==> src/rtl/arithmetic_logic_seq_pkg.sv <==
// Operation and state encodings shared by the sequential ALU, its bus interface and the control unit.
package arithmetic_logic_seq_pkg;

  typedef enum logic [4:0] {
    amp  = 5'd0,
    lor  = 5'd1,
    flp  = 5'd2,
    eor  = 5'd3,
    rsc  = 5'd4,
    lsc  = 5'd5,
    add  = 5'd6,
    sub  = 5'd7,
    eql  = 5'd8,
    eqlk = 5'd9,
    revx = 5'd10,
    revy = 5'd11,
    parx = 5'd12,
    pary = 5'd13,
    rol  = 5'd14,
    ror  = 5'd15,
    mul  = 5'd16
  } math;

  typedef enum logic [1:0] {
    IDLE = 2'd0,
    RUN  = 2'd1,
    DONE = 2'd2
  } alu_state_t;

endpackage

==> src/rtl/arithmetic_logic_seq_if.sv <==
// Request/result bus between the control unit (master) and the sequential ALU (slave).
interface arithmetic_logic_seq_if #(parameter int W = 8);
  import arithmetic_logic_seq_pkg::*;

  logic [W-1:0] x;
  logic [W-1:0] y;
  math          math_op;
  logic         alu_rs;
  logic         start;
  logic         busy;
  logic         done;
  logic [W-1:0] r_out;
  logic [W-1:0] s_out;
  logic         carry;
  logic         zero;
  logic         equal;
  logic         shift_out;

  modport master (
    output x, y, math_op, alu_rs, start,
    input  busy, done, r_out, s_out, carry, zero, equal, shift_out
  );

  modport slave (
    input  x, y, math_op, alu_rs, start,
    output busy, done, r_out, s_out, carry, zero, equal, shift_out
  );

endinterface

==> src/rtl/arithmetic_logic_seq_add_sub_w.sv <==
// W-bit ripple adder shared by add, sub and the multiply accumulate; purely combinational.
// inv complements b, so inv=1 with cin=1 yields a-b and cout=1 means no borrow.
module arithmetic_logic_seq_add_sub_w #(
  parameter int W = 8
) (
  input  logic [W-1:0] a,
  input  logic [W-1:0] b,
  input  logic         inv,
  input  logic         cin,
  output logic [W-1:0] sum,
  output logic         cout
);

  logic c;
  logic bi;

  always_comb begin
    c   = cin;
    bi  = 1'b0;
    sum = '0;
    for (int i = 0; i < W; i++) begin
      bi     = b[i] ^ inv;
      sum[i] = a[i] ^ bi ^ c;
      c      = (a[i] & bi) | (c & (a[i] ^ bi));
    end
    cout = c;
  end

endmodule

==> src/rtl/arithmetic_logic_seq.sv <==
// Sequential W-bit ALU: single-cycle ops finish in one step, rotates take `amount` steps, mul takes W.
// start is accepted only in IDLE and never queued; results and flags update on the edge entering DONE.
module arithmetic_logic_seq
  import arithmetic_logic_seq_pkg::*;
#(
  parameter int W    = 8,
  parameter int EQLK = 5
) (
  input  logic                  clk,
  input  logic                  rst_n,
  arithmetic_logic_seq_if.slave bus
);

  localparam int LW = $clog2(W);
  localparam int CW = LW + 1;

  alu_state_t     state;
  logic [CW-1:0]  cnt;
  math            op_q;
  logic           rs_q;
  logic           eq_q;
  logic [W-1:0]   xq;
  logic [2*W-1:0] prod;

  logic [W-1:0]   r_q, s_q;
  logic           carry_q, zero_q, equal_q, so_q;

  logic [W-1:0]   add_a, add_b, add_sum;
  logic           add_inv, add_cout;

  logic [W-1:0]   rev_x, rev_y;
  logic [W-1:0]   s_res;
  logic           s_c, s_so, s_ok;

  logic [CW-1:0]  amt;
  logic           last;
  logic [W-1:0]   rot_next;
  logic           rot_bit;
  logic [2*W-1:0] prod_next;

  assign bus.r_out     = r_q;
  assign bus.s_out     = s_q;
  assign bus.carry     = carry_q;
  assign bus.zero      = zero_q;
  assign bus.equal     = equal_q;
  assign bus.shift_out = so_q;
  assign bus.busy      = (state != IDLE);
  assign bus.done      = (state == DONE);

  // The adder serves raw operands in IDLE and the multiply accumulate in RUN.
  always_comb begin
    if (state == RUN) begin
      add_a   = prod[2*W-1:W];
      add_b   = prod[0] ? xq : '0;
      add_inv = 1'b0;
    end else begin
      add_a   = bus.x;
      add_b   = bus.y;
      add_inv = (bus.math_op == sub);
    end
  end

  arithmetic_logic_seq_add_sub_w #(.W(W)) u_add_sub (
    .a    (add_a),
    .b    (add_b),
    .inv  (add_inv),
    .cin  (add_inv),
    .sum  (add_sum),
    .cout (add_cout)
  );

  always_comb begin
    rev_x = '0;
    rev_y = '0;
    for (int i = 0; i < W; i++) begin
      rev_x[i] = bus.x[W-1-i];
      rev_y[i] = bus.y[W-1-i];
    end
  end

  always_comb begin
    s_res = '0;
    s_c   = 1'b0;
    s_so  = 1'b0;
    s_ok  = 1'b1;
    case (bus.math_op)
      amp:      s_res = bus.x & bus.y;
      lor:      s_res = bus.x | bus.y;
      flp:      s_res = ~bus.x;
      eor:      s_res = bus.x ^ bus.y;
      rsc: begin
        s_res = {bus.y[0], bus.x[W-1:1]};
        s_so  = bus.x[0];
      end
      lsc: begin
        s_res = {bus.x[W-2:0], bus.y[W-1]};
        s_so  = bus.x[W-1];
      end
      add, sub: begin
        s_res = add_sum;
        s_c   = add_cout;
      end
      eql:      s_res = {{(W-1){1'b0}}, (bus.x == bus.y)};
      eqlk:     s_res = {{(W-1){1'b0}}, (bus.x[EQLK-1:0] == bus.y[EQLK-1:0])};
      revx:     s_res = rev_x;
      revy:     s_res = rev_y;
      parx:     s_res = {{(W-1){1'b0}}, ^bus.x};
      pary:     s_res = {{(W-1){1'b0}}, ^bus.y};
      rol, ror: s_res = bus.x;  // reached only with a zero rotate amount
      mul:      s_res = '0;
      default:  s_ok  = 1'b0;
    endcase
  end

  assign amt       = {1'b0, bus.y[LW-1:0]};
  assign last      = (cnt == CW'(1));
  assign rot_next  = (op_q == rol) ? {xq[W-2:0], xq[W-1]} : {xq[0], xq[W-1:1]};
  assign rot_bit   = (op_q == rol) ? xq[W-1] : xq[0];
  assign prod_next = {add_cout, add_sum, prod[W-1:1]};

  always_ff @(posedge clk or negedge rst_n) begin
    if (!rst_n) begin
      state   <= IDLE;
      cnt     <= '0;
      op_q    <= amp;
      rs_q    <= 1'b0;
      eq_q    <= 1'b0;
      xq      <= '0;
      prod    <= '0;
      r_q     <= '0;
      s_q     <= {{(W-1){1'b0}}, 1'b1};
      carry_q <= 1'b0;
      zero_q  <= 1'b0;
      equal_q <= 1'b0;
      so_q    <= 1'b0;
    end else begin
      case (state)
        IDLE: begin
          if (bus.start) begin
            op_q <= bus.math_op;
            rs_q <= bus.alu_rs;
            eq_q <= (bus.x == bus.y);
            xq   <= bus.x;
            prod <= {{W{1'b0}}, bus.y};
            if (bus.math_op == mul) begin
              cnt   <= CW'(W);
              state <= RUN;
            end else if ((bus.math_op == rol || bus.math_op == ror) && amt != '0) begin
              cnt   <= amt;
              state <= RUN;
            end else begin
              if (bus.alu_rs) s_q <= s_res;
              else            r_q <= s_res;
              carry_q <= s_c;
              zero_q  <= (s_res == '0);
              equal_q <= s_ok && (bus.x == bus.y);
              so_q    <= s_so;
              state   <= DONE;
            end
          end
        end
        RUN: begin
          cnt <= cnt - CW'(1);
          if (op_q == mul) begin
            prod <= prod_next;
            if (last) begin
              // Low half to the selected register, high half to the other one.
              if (rs_q) begin
                s_q <= prod_next[W-1:0];
                r_q <= prod_next[2*W-1:W];
              end else begin
                r_q <= prod_next[W-1:0];
                s_q <= prod_next[2*W-1:W];
              end
              carry_q <= |prod_next[2*W-1:W];
              zero_q  <= (prod_next[W-1:0] == '0);
              equal_q <= eq_q;
              so_q    <= 1'b0;
              state   <= DONE;
            end
          end else begin
            xq <= rot_next;
            if (last) begin
              if (rs_q) s_q <= rot_next;
              else      r_q <= rot_next;
              carry_q <= 1'b0;
              zero_q  <= (rot_next == '0);
              equal_q <= eq_q;
              so_q    <= rot_bit;
              state   <= DONE;
            end
          end
        end
        DONE:    state <= IDLE;
        default: state <= IDLE;
      endcase
    end
  end

endmodule

==> src/flat_wrapper.sv <==
// flat-port wrapper written by rule: the top's interface ports become plain ports
module arithmetic_logic_seq_flat import arithmetic_logic_seq_pkg::*;
#(
  parameter int W    = 8,
  parameter int EQLK = 5
)
  (clk, rst_n, bus_x, bus_y, bus_math_op, bus_alu_rs, bus_start, bus_busy, bus_done, bus_r_out, bus_s_out, bus_carry, bus_zero, bus_equal, bus_shift_out);
  arithmetic_logic_seq_if #(.W(W)) bus_i ();
  input  logic clk;
  input  logic rst_n;
  input wire logic [$bits(bus_i.x)-1:0] bus_x;
  input wire logic [$bits(bus_i.y)-1:0] bus_y;
  input wire logic [$bits(bus_i.math_op)-1:0] bus_math_op;
  input wire logic [$bits(bus_i.alu_rs)-1:0] bus_alu_rs;
  input wire logic [$bits(bus_i.start)-1:0] bus_start;
  output wire logic [$bits(bus_i.busy)-1:0] bus_busy;
  output wire logic [$bits(bus_i.done)-1:0] bus_done;
  output wire logic [$bits(bus_i.r_out)-1:0] bus_r_out;
  output wire logic [$bits(bus_i.s_out)-1:0] bus_s_out;
  output wire logic [$bits(bus_i.carry)-1:0] bus_carry;
  output wire logic [$bits(bus_i.zero)-1:0] bus_zero;
  output wire logic [$bits(bus_i.equal)-1:0] bus_equal;
  output wire logic [$bits(bus_i.shift_out)-1:0] bus_shift_out;
  assign bus_i.x = bus_x;
  assign bus_i.y = bus_y;
  assign bus_i.math_op = bus_math_op;
  assign bus_i.alu_rs = bus_alu_rs;
  assign bus_i.start = bus_start;
  assign bus_busy = bus_i.busy;
  assign bus_done = bus_i.done;
  assign bus_r_out = bus_i.r_out;
  assign bus_s_out = bus_i.s_out;
  assign bus_carry = bus_i.carry;
  assign bus_zero = bus_i.zero;
  assign bus_equal = bus_i.equal;
  assign bus_shift_out = bus_i.shift_out;
  arithmetic_logic_seq #(.W(W), .EQLK(EQLK)) u_core (.clk(clk), .rst_n(rst_n), .bus(bus_i));
endmodule
==> config.mk <==
export PLATFORM = ihp-sg13g2
export DESIGN_NAME = arithmetic_logic_seq_flat
export DESIGN_NICKNAME = d
export VERILOG_FILES = /design/src/rtl/arithmetic_logic_seq_pkg.sv /design/src/rtl/arithmetic_logic_seq_if.sv /design/src/rtl/arithmetic_logic_seq_add_sub_w.sv /design/src/rtl/arithmetic_logic_seq.sv /design/src/flat_wrapper.sv
export SDC_FILE = /design/constraint.sdc
export NUM_CORES = 1
export LEC_CHECK = 0
export BUFFER_PORTS_ARGS = -buffer_cell sg13g2_buf_2
export CORE_MARGIN = 35
export CORE_UTILIZATION = 45
export DETAILED_ROUTE_END_ITERATION = 10
export PLACE_DENSITY = 0.69
export RECOVER_POWER = 25
export SYNTH_ARGS = -nofsm -noshare
export SYNTH_HDL_FRONTEND = slang
export SYNTH_HIERARCHICAL = 1
export SYNTH_SLANG_ARGS = --single-unit
==> constraint.sdc <==
create_clock -name clk -period 3.1 [get_ports clk]
set_clock_uncertainty 0.2 [all_clocks]
set_input_delay 0.31 -clock clk [delete_from_list [all_inputs] [get_ports clk]]
set_output_delay 0.31 -clock clk [all_outputs]
set_load 0.01 [all_outputs]
==> insert_results.sql, run 1 <==
INSERT INTO impl_metrics (metric_group, metric, value, unit) VALUES
('cts', 'clkTransAtPathRegs', '0.03', 'ns'),
('route', 'metal3RoutedLength', '11.9', 'mm'),
('route', 'detailedRoute.firstIterationViolations', '418', ''),
('global_route', 'grt_first_pass_wirelength', '38.0', 'mm'),
('synthesis', 'synthFlopType', 'sg13g2_dfrbpq_1', ''),
('synthesis', 'post_synth_inst_count', '723', ''),
('power', 'static-leakage-power', '687', 'nW'),
('finish', 'insertedDiodeCount', '0', ''),
('flow_run', 'drv_cap', '0', ''),
('timing', 'layout_min_cycle_time', '2.98', 'ns'),
('floorplanning', 'boundaryPins', '47', ''),
('finish', 'drive_above_1_share', '9.03', '%'),
('route', 'remaining_drc_errors', '0', ''),
('setup_path', 'r2r-start', 'u_core/state[0]$_DFFE_PN0P_', ''),
('synthesis', 'ys_seq_elements', '57', ''),
('setup_path', 'end_kind', 'register', ''),
('floorplanning', 'die_h', '217', 'um'),
('finish', 'nNetsFinal', '862', ''),
('setup_path', 'crit_type', 'reg2reg', ''),
('setup_path', 'worst_setup_path_startpoint', 'u_core/state[0]$_DFFE_PN0P_', ''),
('placed_design', 'numPortBuffers', '46', ''),
('synthesis', 'syn_area_per_cell', '13.4', 'um2'),
('cts', 'tritoncts_num_sinks', '57', ''),
('placed_design', 'dpl_worst_slack', '-0.0900', 'ns'),
('synthesis', 'synth.top_cells.by_count', 'sg13g2_o21ai_1, sg13g2_nand2_1, sg13g2_a21oi_1', ''),
('synthesis', 'synth.largest_area_cell', 'sg13g2_dfrbpq_1', ''),
('floorplanning', 'fp.coreArea', '0.0210', 'mm2'),
('route', 'vias', '5758', ''),
('floorplanning', 'initial_cell_density_of_the_core', '46.1', '%'),
('floorplanning', 'placementRows', '38', ''),
('synthesis', 'ys_seq_area_share', '28.8', '%'),
('global_route', 'grtUsageTotal', '6.83', '%'),
('cts', 'ctsLongestPathBuffers', '2', ''),
('route', 'route.antenna.remaining_nets', '0', ''),
('timing', 'fanout_violations', '1', ''),
('timing', 'final-max-slew-violation-count', '0', ''),
('placed_design', 'gp_routability_congestion', '0.528', ''),
('cts', 'master_cell_of_the_clock_root_buffer', 'sg13g2_buf_8', ''),
('global_route', 'grt_pass1_vias', '5482', ''),
('finish', 'layout-area-overhead-vs-synth', '13.2', '%'),
('route', 'vias_per_instance', '6.84', ''),
('cts', 'worst_skew_pair.late_latency', '0.29', 'ns'),
('cts', 'cts_made_buffers', '17', ''),
('floorplanning', 'design.die.area', '0.0470', 'mm2'),
('timing', 'whs', '0.0332', 'ns'),
('power', 'peakVddDrop', '7.04', 'mV'),
('min_path', 'worstHoldPathType', 'in2reg', ''),
('min_path', 'min-delay-start', 'bus_alu_rs', ''),
('route', 'wl_per_cell', '29.5', 'um'),
('timing', 'post-route-period-util', '96.3', '%'),
('outcome', 'failed_checks', 'fanout limit', ''),
('global_route', 'global_route.overflow_total', '0', ''),
('setup_path', 'crit_path_start_kind', 'register', ''),
('floorplanning', 'dieWidth', '217', 'um'),
('timing', 'slew_of_the_pin_with_the_lowest_slew_margin', '0.373', 'ns'),
('route', 'wl_metal2', '11.2', 'mm'),
('timing', 'number_of_setup_violations_in_the_final_report', '0', ''),
('timing', 'hold_viol_final', '0', ''),
('setup_path', 'critical_path_required', '3.07', 'ns'),
('synthesis', 'netlist-cell-type-count', '36', ''),
('floorplanning', 'well_tap_count', '0', ''),
('cts', 'cts_tree', 'done', ''),
('timing', 'clock.fmax', '335', 'MHz'),
('synthesis', 'yosysWarnings', '5', ''),
('global_route', 'grt_max_degree', '17', ''),
('global_route', 'grt_antenna_before_repair', '0', ''),
('timing', 'postLayoutSetupSlackWorst', '0.116', 'ns'),
('placed_design', 'dp_hpwl', '20.0', 'mm'),
('route', 'detail_route.wirelength', '24.8', 'mm'),
('route', 'drtPass1Iterations', '5', ''),
('cts', 'cts_max_level', '4', ''),
('outcome', 'run_status', 'finished with violations', ''),
('timing', 'slew_headroom', '85.1', '%'),
('power', 'powerDensity', '313', 'mW/mm2'),
('synthesis', 'post-synth-top-area-fraction', '28.8', '%'),
('synthesis', 'syn-cell-area', '0.00970', 'mm2'),
('setup_path', 'crit_fanout', '8', ''),
('route', 'metal4_length', '1.65', 'mm'),
('synthesis', 'netlist_top_cells_area', 'sg13g2_dfrbpq_1, sg13g2_mux2_1, sg13g2_o21ai_1', ''),
('synthesis', 'synthesis.nets', '748', ''),
('setup_path', 'cp_data_arrival_time', '2.95', 'ns'),
('synthesis', 'synth_most_common_cell', 'sg13g2_o21ai_1', '');
## layout make-up
| type | instances | area [um2] |
|---|---|---|
| clock inverter | 7 | 38.1 |
| timing repair buffer | 159 | 1280 |
| multi-input combinational | 566 | 5910 |
| sequential | 57 | 2790 |
| fill | 1255 | 10100 |
| inverter | 36 | 209 |
| clock buffer | 17 | 749 |
## routing by layer
layer / share of wire [%] / track usage, % / vias up
Metal3: 48 / 11.8 / 305
Metal2: 45 / 15.7 / 2685
Metal4: 6.7 / 0.190 / 4
Metal5: 0.25 / 0 / -
Metal1: - / - / 2764
## metrics by stage
step	utilization, %	area (um2)	power (W)	cells	TNS (ns)
6_report	52.2	11000	0.00344	842	0
5_1_grt	52.2	11000	0.00360	842	-0.00723
4_1_cts	51.6	10800	0.00345	828	0
3_5_place_dp	47.6	10000	0.00238	799	-0.0900
3_3_place_gp	47.6	10000	0.00235	799	0
2_1_floorplan	-	9700	0.00205	723	0
## worst max-delay path, stage by stage, from the launching register on
cell and delay, ns:
sg13g2_dfrbpq_1 0.21, sg13g2_nor2b_1 0.13, sg13g2_and2_2 0.20, sg13g2_a21oi_1 0.13, sg13g2_inv_1 0.14, sg13g2_and2_1 0.12
sg13g2_a22oi_1 0.07, sg13g2_o21ai_1 0.15, sg13g2_buf_1 0.14, sg13g2_or2_1 0.10, sg13g2_a21o_1 0.12, sg13g2_a21oi_1 0.06
sg13g2_a22oi_1 0.11, sg13g2_xnor2_1 0.12, sg13g2_mux2_1 0.15, sg13g2_a221oi_1 0.14, sg13g2_nand4_1 0.11, sg13g2_buf_2 0.12
sg13g2_or3_1 0.16, sg13g2_nor4_2 0.10, sg13g2_or3_1 0.11
## repair_timing
item / in CTS / in global routing
resized for setup: 0 / 13
endpoints found under the hold margin: 2 / 0
pin swaps: 4 / 11
setup buffers: 4 / 14
setup endpoints to repair: 1 / 11
hold buffers: 1 / 0
gates cloned: 0 / 0
## state kept, by name, summed over array words and instances, names as in the netlist
name,count
u_core/cnt,4
u_core/rs_q,1
u_core/bus.zero,1
u_core/xq,8
u_core/bus.s_out,8
u_core/op_q,5
u_core/state,2
u_core/bus.carry,1
u_core/bus.r_out,8
u_core/bus.shift_out,1
u_core/prod,16
u_core/bus.equal,1
u_core/eq_q,1
## where the power goes
part,internal [W],switching (W)
Sequential,0.00131,0.000131
Clock,0.000776,0.000281
Combinational,0.000411,0.000534
Total,0.00249,0.000945
## cells in the final DEF, fill, tap and decap left out, types with 30 or more instances in the layout
master           instances
sg13g2_buf_1           123
sg13g2_o21ai_1          76
sg13g2_nand2_1          67
sg13g2_a21oi_1          66
sg13g2_dfrbpq_1         56
sg13g2_mux2_1           50
sg13g2_nor2_1           40
sg13g2_inv_1            38
sg13g2_nand3_1          33
sg13g2_buf_2            31
sg13g2_xnor2_1          30
## logic make-up after synthesis
kind of cell,count (synthesis),share of synthesized area [%]
xor+xnor,40,5.99
flops,57,28.8
buf+inv,100,10.7
simple gates,299,27.5
mux,50,9.35
compound gates,177,17.7
## worst paths after layout
check,depth (start not counted),to,slack (ns)
setup / recovery,20,u_core/bus.zero$_DFFE_PN0P_,0.12
hold / removal,2,u_core/rs_q$_DFFE_PN0P_,0.03
setup reg to reg,20,u_core/bus.zero$_DFFE_PN0P_,0.12
hold reg to reg,2,u_core/bus.r_out[5]$_DFFE_PN0P_,0.08
max in group asynchronous,5,u_core/bus.shift_out$_DFFE_PN0P_,1.52
min in group asynchronous,2,u_core/bus.s_out[5]$_DFFE_PN0P_,0.40
No activity file was read; power rests on OpenSTA's default activity.
==> inputs of run 2 (changes only) <==
--- a/config.mk
+++ b/config.mk
@@ -5,9 +5,11 @@
 export SDC_FILE = /design/constraint.sdc
 export NUM_CORES = 1
 export LEC_CHECK = 0
+export ABC_CLOCK_PERIOD_IN_PS = 3100
 export BUFFER_PORTS_ARGS = -buffer_cell sg13g2_buf_2
 export CORE_MARGIN = 35
 export CORE_UTILIZATION = 45
+export CTS_BUF_LIST = sg13g2_buf_16
 export DETAILED_ROUTE_END_ITERATION = 10
 export PLACE_DENSITY = 0.69
 export RECOVER_POWER = 25
==> insert_results.sql, run 2 (same netlist as run 1, synthesis figures left out) <==
INSERT INTO impl_metrics (metric_group, metric, value, unit) VALUES
('timing', 'clock.fmax', '338', 'MHz'),
('route', 'vias', '5762', ''),
('power', 'share_seq_of_total_power', '41.5', '%'),
('setup_path', 'crit-reg2reg-capture', 'u_core/bus.zero$_DFFE_PN0P_', ''),
('setup_path', 'cp_num_buf_inv', '3', ''),
('global_route', 'grt_first_pass_wirelength', '38.1', 'mm'),
('floorplanning', 'placementRows', '38', ''),
('cts', 'ctsHoldBuffers', '0', ''),
('finish', 'largest-register', 'u_core/prod', ''),
('cts', 'master_cell_of_the_clock_root_buffer', 'sg13g2_buf_16', ''),
('route', 'metal4_length', '1.60', 'mm'),
('timing', 'hold_viol_final', '0', ''),
('route', 'vias_per_instance', '6.85', ''),
('power', 'p_switching', '0.000945', 'W'),
('timing', 'final-max-slew-violation-count', '0', ''),
('global_route', 'global_route.overflow_total', '0', ''),
('setup_path', 'r2r-start', 'u_core/state[0]$_DFFE_PN0P_', ''),
('setup_path', 'crit_path_start_kind', 'register', ''),
('power', 'cell_internal_pwr', '0.00252', 'W'),
('floorplanning', 'initial_cell_density_of_the_core', '46.1', '%'),
('cts', 'ctsLongestPathBuffers', '2', ''),
('power', 'pwr-share-clk', '31.0', '%'),
('global_route', 'grt_antenna_before_repair', '0', ''),
('floorplanning', 'design.die.area', '0.0470', 'mm2'),
('setup_path', 'worst_setup_path_startpoint', 'u_core/state[0]$_DFFE_PN0P_', ''),
('route', 'wl_metal2', '11.3', 'mm'),
('global_route', 'grtUsageTotal', '6.84', '%'),
('power', 'total_power', '0.00347', 'W'),
('setup_path', 'crit_fanout', '8', ''),
('route', 'detailedRoute.firstIterationViolations', '401', ''),
('outcome', 'failed_checks', 'fanout limit', ''),
('route', 'wl_per_cell', '29.5', 'um'),
('floorplanning', 'fp.coreArea', '0.0210', 'mm2'),
('cts', 'tritoncts_num_sinks', '57', ''),
('route', 'metal3RoutedLength', '11.8', 'mm'),
('min_path', 'worstHoldPathType', 'reg2reg', ''),
('route', 'dr.max_layer_used', 'Metal5', ''),
('floorplanning', 'boundaryPins', '47', ''),
('timing', 'fanout_violations', '1', ''),
('setup_path', 'cp_cell_sequence', 'nor2b_1, and2_2, a21oi_1, inv_1, and2_1, a22oi_1, o21ai_1, buf_1, or2_1, a21o_1, a21oi_1, a22oi_1, xnor2_1, mux2_1, a221oi_1, nand4_1, buf_2, or3_1, nor4_2, or3_1', ''),
('timing', 'post-route-period-util', '95.4', '%'),
('power', 'combPwrFrac', '27.5', '%'),
('setup_path', 'cp_data_arrival_time', '2.85', 'ns'),
('global_route', 'grt_pass1_vias', '5465', ''),
('timing', 'number_of_setup_violations_in_the_final_report', '0', ''),
('finish', 'most_common_library_cell_in_the_layout_ignoring_fill_and_taps', 'sg13g2_buf_1', ''),
('timing', 'layout_min_cycle_time', '2.96', 'ns'),
('finish', 'largest_reg_flops', '16', ''),
('finish', 'drive_above_1_share', '10.3', '%'),
('finish', 'layout-area-overhead-vs-synth', '13.4', '%'),
('flow_run', 'drv_cap', '0', ''),
('finish', 'nNetsFinal', '861', ''),
('setup_path', 'worstRegToRegCells', '20', ''),
('timing', 'slew_of_the_pin_with_the_lowest_slew_margin', '0.395', 'ns'),
('power', 'peakVddDrop', '7.55', 'mV'),
('setup_path', 'worst_path_max_delay_cell', 'sg13g2_dfrbpq_1', ''),
('finish', 'insertedDiodeCount', '0', ''),
('setup_path', 'timing.critical_path.depth', '20', ''),
('setup_path', 'critical_path_required', '2.99', 'ns'),
('power', 'static-leakage-power', '687', 'nW'),
('setup_path', 'end_kind', 'register', ''),
('route', 'detail_route.wirelength', '24.8', 'mm'),
('floorplanning', 'well_tap_count', '0', ''),
('floorplanning', 'die_h', '217', 'um'),
('placed_design', 'numPortBuffers', '46', ''),
('power', 'power_switching_share', '27.2', '%'),
('floorplanning', 'dieWidth', '217', 'um'),
('route', 'route.antenna.remaining_nets', '0', ''),
('route', 'drtPass1Iterations', '5', ''),
('cts', 'cts_tree', 'done', ''),
('cts', 'worst_skew_pair.late_latency', '0.21', 'ns'),
('setup_path', 'critical-path-top-delay-family', 'simple AND/OR/NAND/NOR gates', ''),
('setup_path', 'crit_path_max_incr_delay', '0.20', 'ns'),
('setup_path', 'regToRegSetupSlack', '0.14', 'ns'),
('cts', 'cts_max_level', '4', ''),
('timing', 'slew_headroom', '84.3', '%'),
('setup_path', 'last_element_of_the_critical_path', 'u_core/bus.zero$_DFFE_PN0P_', ''),
('outcome', 'run_status', 'finished with violations', ''),
('finish', 'n_fill_cell', '1248', ''),
('finish', 'finish.utilization', '52.3', '%'),
('finish', 'mostFrequentLayoutCells', 'sg13g2_buf_1, sg13g2_o21ai_1, sg13g2_nand2_1', ''),
('setup_path', 'crit_type', 'reg2reg', ''),
('global_route', 'grt_max_degree', '17', ''),
('placed_design', 'gp_routability_congestion', '0.528', ''),
('route', 'remaining_drc_errors', '0', ''),
('placed_design', 'dp_hpwl', '20.0', 'mm'),
('cts', 'clkTransAtPathRegs', '0.02', 'ns'),
('power', 'powerDensity', '315', 'mW/mm2'),
('cts', 'cts_made_buffers', '17', '');
-- run 2: changes by cell type in the layout (fill, tap and decap cells not counted), sizes merged --
cell         before  now
dlygate4sd3       1    0
-- run 2: how the worst min path moves through the flow --
| stage | start | to | slack [ns] | depth (start not counted) |
|---|---|---|---|---|
| 2_1_floorplan | u_core/prod[0]$_DFFE_PN0P_ | u_core/prod[0]$_DFFE_PN0P_ | 0.06 | 2 |
| 3_3_place_gp | u_core/bus.r_out[0]$_DFFE_PN0P_ | u_core/bus.r_out[0]$_DFFE_PN0P_ | 0.07 | 2 |
| 3_5_place_dp | u_core/bus.r_out[5]$_DFFE_PN0P_ | u_core/bus.r_out[5]$_DFFE_PN0P_ | 0.08 | 2 |
| 4_1_cts | rst_n | u_core/bus.s_out[5]$_DFFE_PN0P_ | 0.07 | 1 |
| 5_1_grt | u_core/prod[0]$_DFFE_PN0P_ | u_core/prod[0]$_DFFE_PN0P_ | 0.10 | 2 |
| 6_report | u_core/bus.r_out[5]$_DFFE_PN0P_ | u_core/bus.r_out[5]$_DFFE_PN0P_ | 0.08 | 2 |
-- run 2: worst register-to-register path: stages (launching register included) --
cell and delay (ns):
sg13g2_dfrbpq_1 0.20, sg13g2_nor2b_1 0.14, sg13g2_and2_2 0.20, sg13g2_a21oi_1 0.12
sg13g2_inv_1 0.13, sg13g2_and2_1 0.11, sg13g2_a22oi_1 0.07, sg13g2_o21ai_1 0.15
sg13g2_buf_1 0.14, sg13g2_or2_1 0.10, sg13g2_a21o_1 0.12, sg13g2_a21oi_1 0.06
sg13g2_a22oi_1 0.11, sg13g2_xnor2_1 0.12, sg13g2_mux2_1 0.15, sg13g2_a221oi_1 0.14
sg13g2_nand4_1 0.12, sg13g2_buf_2 0.12, sg13g2_or3_1 0.16, sg13g2_nor4_2 0.09
sg13g2_or3_1 0.11
-- run 2: metrics by stage --
step | setup TNS [ns] | instance area (um2) | hold slack, ns | setup WS [ns] | instances
3_3_place_gp | 0 | 10000 | 0.0721 | 0.0601 | 799
5_1_grt | -0.0160 | 11000 | 0.102 | -0.00904 | 841
4_1_cts | 0 | 10800 | 0.0676 | 0.00195 | 827
3_5_place_dp | -0.0900 | 10000 | 0.0791 | -0.0900 | 799
2_1_floorplan | 0 | 9700 | 0.0616 | 0.0451 | 723
6_report | 0 | 11000 | 0.0833 | 0.142 | 841
-- run 2: area by class of cell --
| type | instances | area, um2 | share of cell area, % |
|---|---|---|---|
| Multi-Input combinational cell | 566 | 5910 | 53.7 |
| Sequential cell | 57 | 2790 | 25.4 |
| Timing Repair Buffer | 158 | 1280 | 11.6 |
| Clock buffer | 17 | 771 | 7.01 |
| Inverter | 36 | 209 | 1.90 |
| Clock inverter | 7 | 38.1 | 0.346 |
-- run 2: power groups by stage --
stage	registers (W)	logic (W)	clock network, W
2_1_floorplan	0.00142	0.000634	0
3_3_place_gp	0.00143	0.000913	0
3_5_place_dp	0.00144	0.000934	0
4_1_cts	0.00144	0.000943	0.00109
5_1_grt	0.00146	0.00105	0.00112
6_report	0.00144	0.000954	0.00108
-- run 2: what timing repair did --
action | CTS | global route
resized for setup | 0 | 13
setup endpoints to repair | 1 | 11
setup buffers | 4 | 14
pin swaps | 4 | 11
-- run 2: routing by layer --
layer | vias up | track usage (%)
Metal5 | - | 0
Metal2 | 2672 | 15.8
Metal3 | 314 | 11.8
Metal4 | 14 | 0.136
Metal1 | 2762 | -
==> inputs of run 3 (changes only) <==
--- a/config.mk
+++ b/config.mk
@@ -11,6 +11,7 @@
 export CORE_UTILIZATION = 45
 export CTS_BUF_LIST = sg13g2_buf_16
 export DETAILED_ROUTE_END_ITERATION = 10
+export MAX_ROUTING_LAYER = Metal4
 export PLACE_DENSITY = 0.69
 export RECOVER_POWER = 25
 export SYNTH_ARGS = -nofsm -noshare
==> insert_results.sql, run 3 (same netlist as run 1, synthesis figures left out) <==
INSERT INTO impl_metrics (metric_group, metric, value, unit) VALUES
('outcome', 'run_status', 'finished with violations', ''),
('outcome', 'failed_checks', 'fanout limit', ''),
('cts', 'cts_made_buffers', '17', ''),
('cts', 'worst_skew_pair.late_latency', '0.21', 'ns'),
('finish', 'largest_reg_flops', '16', ''),
('route', 'detail_route.wirelength', '24.8', 'mm'),
('timing', 'slew_of_the_pin_with_the_lowest_slew_margin', '0.387', 'ns'),
('power', 'pwr-share-clk', '31.0', '%'),
('floorplanning', 'well_tap_count', '0', ''),
('cts', 'cts_max_level', '4', ''),
('timing', 'final-max-slew-violation-count', '0', ''),
('route', 'vias_per_instance', '6.81', ''),
('timing', 'hold_viol_final', '0', ''),
('finish', 'mostFrequentLayoutCells', 'sg13g2_buf_1, sg13g2_o21ai_1, sg13g2_nand2_1', ''),
('flow_run', 'drv_cap', '0', ''),
('cts', 'clkTransAtPathRegs', '0.02', 'ns'),
('power', 'cell_internal_pwr', '0.00252', 'W'),
('global_route', 'grt_pass1_vias', '5506', ''),
('setup_path', 'crit_type', 'reg2reg', ''),
('finish', 'largest-register', 'u_core/prod', ''),
('power', 'total_power', '0.00347', 'W'),
('floorplanning', 'fp.coreArea', '0.0210', 'mm2'),
('cts', 'tritoncts_num_sinks', '57', ''),
('finish', 'most_common_library_cell_in_the_layout_ignoring_fill_and_taps', 'sg13g2_buf_1', ''),
('finish', 'nNetsFinal', '861', ''),
('power', 'peakVddDrop', '7.55', 'mV'),
('power', 'static-leakage-power', '687', 'nW'),
('timing', 'layout_min_cycle_time', '2.97', 'ns'),
('setup_path', 'crit_path_start_kind', 'register', ''),
('timing', 'number_of_setup_violations_in_the_final_report', '0', ''),
('route', 'wl_per_cell', '29.5', 'um'),
('timing', 'slew_headroom', '84.6', '%'),
('setup_path', 'critical-path-top-delay-family', 'simple AND/OR/NAND/NOR gates', ''),
('setup_path', 'cp_num_buf_inv', '3', ''),
('placed_design', 'gp_routability_congestion', '0.663', ''),
('power', 'p_switching', '0.000948', 'W'),
('setup_path', 'worst_path_max_delay_cell', 'sg13g2_dfrbpq_1', ''),
('cts', 'master_cell_of_the_clock_root_buffer', 'sg13g2_buf_16', ''),
('setup_path', 'cp_data_arrival_time', '2.86', 'ns'),
('timing', 'post-route-period-util', '95.8', '%'),
('route', 'vias', '5730', ''),
('finish', 'n_fill_cell', '1248', ''),
('placed_design', 'dp_hpwl', '20.0', 'mm'),
('cts', 'ctsHoldBuffers', '0', ''),
('setup_path', 'crit_fanout', '8', ''),
('power', 'powerDensity', '316', 'mW/mm2'),
('cts', 'ctsLongestPathBuffers', '2', ''),
('finish', 'drive_above_1_share', '10.3', '%'),
('power', 'combPwrFrac', '27.6', '%'),
('floorplanning', 'boundaryPins', '47', ''),
('setup_path', 'cp_cell_sequence', 'nor2b_1, and2_2, a21oi_1, inv_1, and2_1, a22oi_1, o21ai_1, buf_1, or2_1, a21o_1, a21oi_1, a22oi_1, xnor2_1, mux2_1, a221oi_1, nand4_1, buf_2, or3_1, nor4_2, or3_1', ''),
('global_route', 'grtUsageTotal', '9.46', '%'),
('finish', 'design_area', '0.0110', 'mm2'),
('route', 'remaining_drc_errors', '0', ''),
('power', 'power_switching_share', '27.3', '%'),
('timing', 'fanout_violations', '1', ''),
('route', 'drtPass1Iterations', '5', ''),
('timing', 'clock.fmax', '337', 'MHz'),
('global_route', 'global_route.overflow_total', '0', ''),
('global_route', 'grt_first_pass_wirelength', '38.2', 'mm'),
('floorplanning', 'design.die.area', '0.0470', 'mm2'),
('global_route', 'grt_max_degree', '17', ''),
('setup_path', 'critical_path_required', '2.99', 'ns'),
('placed_design', 'dpl_cell_area', '0.0100', 'mm2'),
('floorplanning', 'initial_cell_density_of_the_core', '46.1', '%'),
('global_route', 'grt_antenna_before_repair', '0', ''),
('placed_design', 'numPortBuffers', '46', ''),
('route', 'detailedRoute.firstIterationViolations', '453', ''),
('min_path', 'worstHoldPathType', 'reg2reg', ''),
('floorplanning', 'dieWidth', '217', 'um'),
('floorplanning', 'placementRows', '38', ''),
('finish', 'insertedDiodeCount', '0', ''),
('setup_path', 'crit_path_max_incr_delay', '0.20', 'ns'),
('power', 'share_seq_of_total_power', '41.4', '%'),
('finish', 'layout-area-overhead-vs-synth', '13.4', '%'),
('route', 'route.antenna.remaining_nets', '0', ''),
('cts', 'cts_tree', 'done', ''),
('setup_path', 'end_kind', 'register', ''),
('floorplanning', 'die_h', '217', 'um');
[run 3: cell counts in the layout (fill, tap and decap cells not counted)]
No cell type changed its count.
[run 3: area by class of cell]
class                   instances  area (um2)  area share [%]
clock buffers                  17         771            7.01
clock inverters                 7        38.1           0.346
inverters                      36         209            1.90
multi-input cells             566        5910            53.7
flip-flops and latches         57        2790            25.4
repair buffers                158        1280            11.6
[run 3: path summary, 6_finish.rpt]
| kind | startpoint | endpoint | slack (ns) | cells after the start |
|---|---|---|---|---|
| min in group asynchronous | rst_n | u_core/bus.s_out[5]$_DFFE_PN0P_ | 0.12 | 1 |
| worst max register to register | u_core/state[0]$_DFFE_PN0P_ | u_core/bus.zero$_DFFE_PN0P_ | 0.13 | 20 |
| worst min register to register | u_core/bus.r_out[5]$_DFFE_PN0P_ | u_core/bus.r_out[5]$_DFFE_PN0P_ | 0.08 | 2 |
| worst max-delay path | u_core/state[0]$_DFFE_PN0P_ | u_core/bus.zero$_DFFE_PN0P_ | 0.13 | 20 |
| worst min-delay path | u_core/bus.r_out[5]$_DFFE_PN0P_ | u_core/bus.r_out[5]$_DFFE_PN0P_ | 0.08 | 2 |
| max in group asynchronous | rst_n | u_core/cnt[2]$_DFFE_PN0P_ | 1.82 | 4 |
[run 3: power groups by stage]
stage | Sequential [W] | Clock (W) | Combinational, W
3_5_place_dp | 0.00144 | 0 | 0.000934
5_1_grt | 0.00146 | 0.00112 | 0.00105
4_1_cts | 0.00144 | 0.00109 | 0.000943
2_1_floorplan | 0.00142 | 0 | 0.000634
3_3_place_gp | 0.00143 | 0 | 0.000913
6_report | 0.00144 | 0.00108 | 0.000957
[run 3: worst register-to-register path: stages, from the launching register on]
cell and delay, ns:
sg13g2_dfrbpq_1 0.20, sg13g2_nor2b_1 0.14, sg13g2_and2_2 0.20, sg13g2_a21oi_1 0.12, sg13g2_inv_1 0.14, sg13g2_and2_1 0.12, sg13g2_a22oi_1 0.07, sg13g2_o21ai_1 0.15
sg13g2_buf_1 0.14, sg13g2_or2_1 0.10, sg13g2_a21o_1 0.12, sg13g2_a21oi_1 0.06, sg13g2_a22oi_1 0.11, sg13g2_xnor2_1 0.12, sg13g2_mux2_1 0.15, sg13g2_a221oi_1 0.14
sg13g2_nand4_1 0.11, sg13g2_buf_2 0.12, sg13g2_or3_1 0.16, sg13g2_nor4_2 0.09, sg13g2_or3_1 0.11
[run 3: layer usage]
layer / global-route usage, % / share of wire, % / vias up / wire (um)
Metal5: - / 0 / - / 0
Metal2: 15.8 / 45 / 2676 / 11300
Metal4: 0.190 / 6.3 / 0 / 1550
Metal3: 11.8 / 48 / 288 / 12000
Metal1: - / - / 2766 / -
[run 3: timing repair]
item	4_1_cts	5_1_grt
setup endpoints to repair	1	11
pin swaps	4	11
setup buffers	4	14
resized for setup	0	13
[run 3: through the flow]
stage               hold slack (ns)  utilization [%]  setup WS (ns)  cells  setup TNS, ns
finish                       0.0838             52.3          0.131    841              0
global route                  0.102             52.3       -0.00663    841       -0.00906
CTS                          0.0676             51.6        0.00195    827              0
detailed placement           0.0791             47.6        -0.0900    799        -0.0900
global placement             0.0721             47.6         0.0601    799              0
floorplan                    0.0616                -         0.0451    723              0
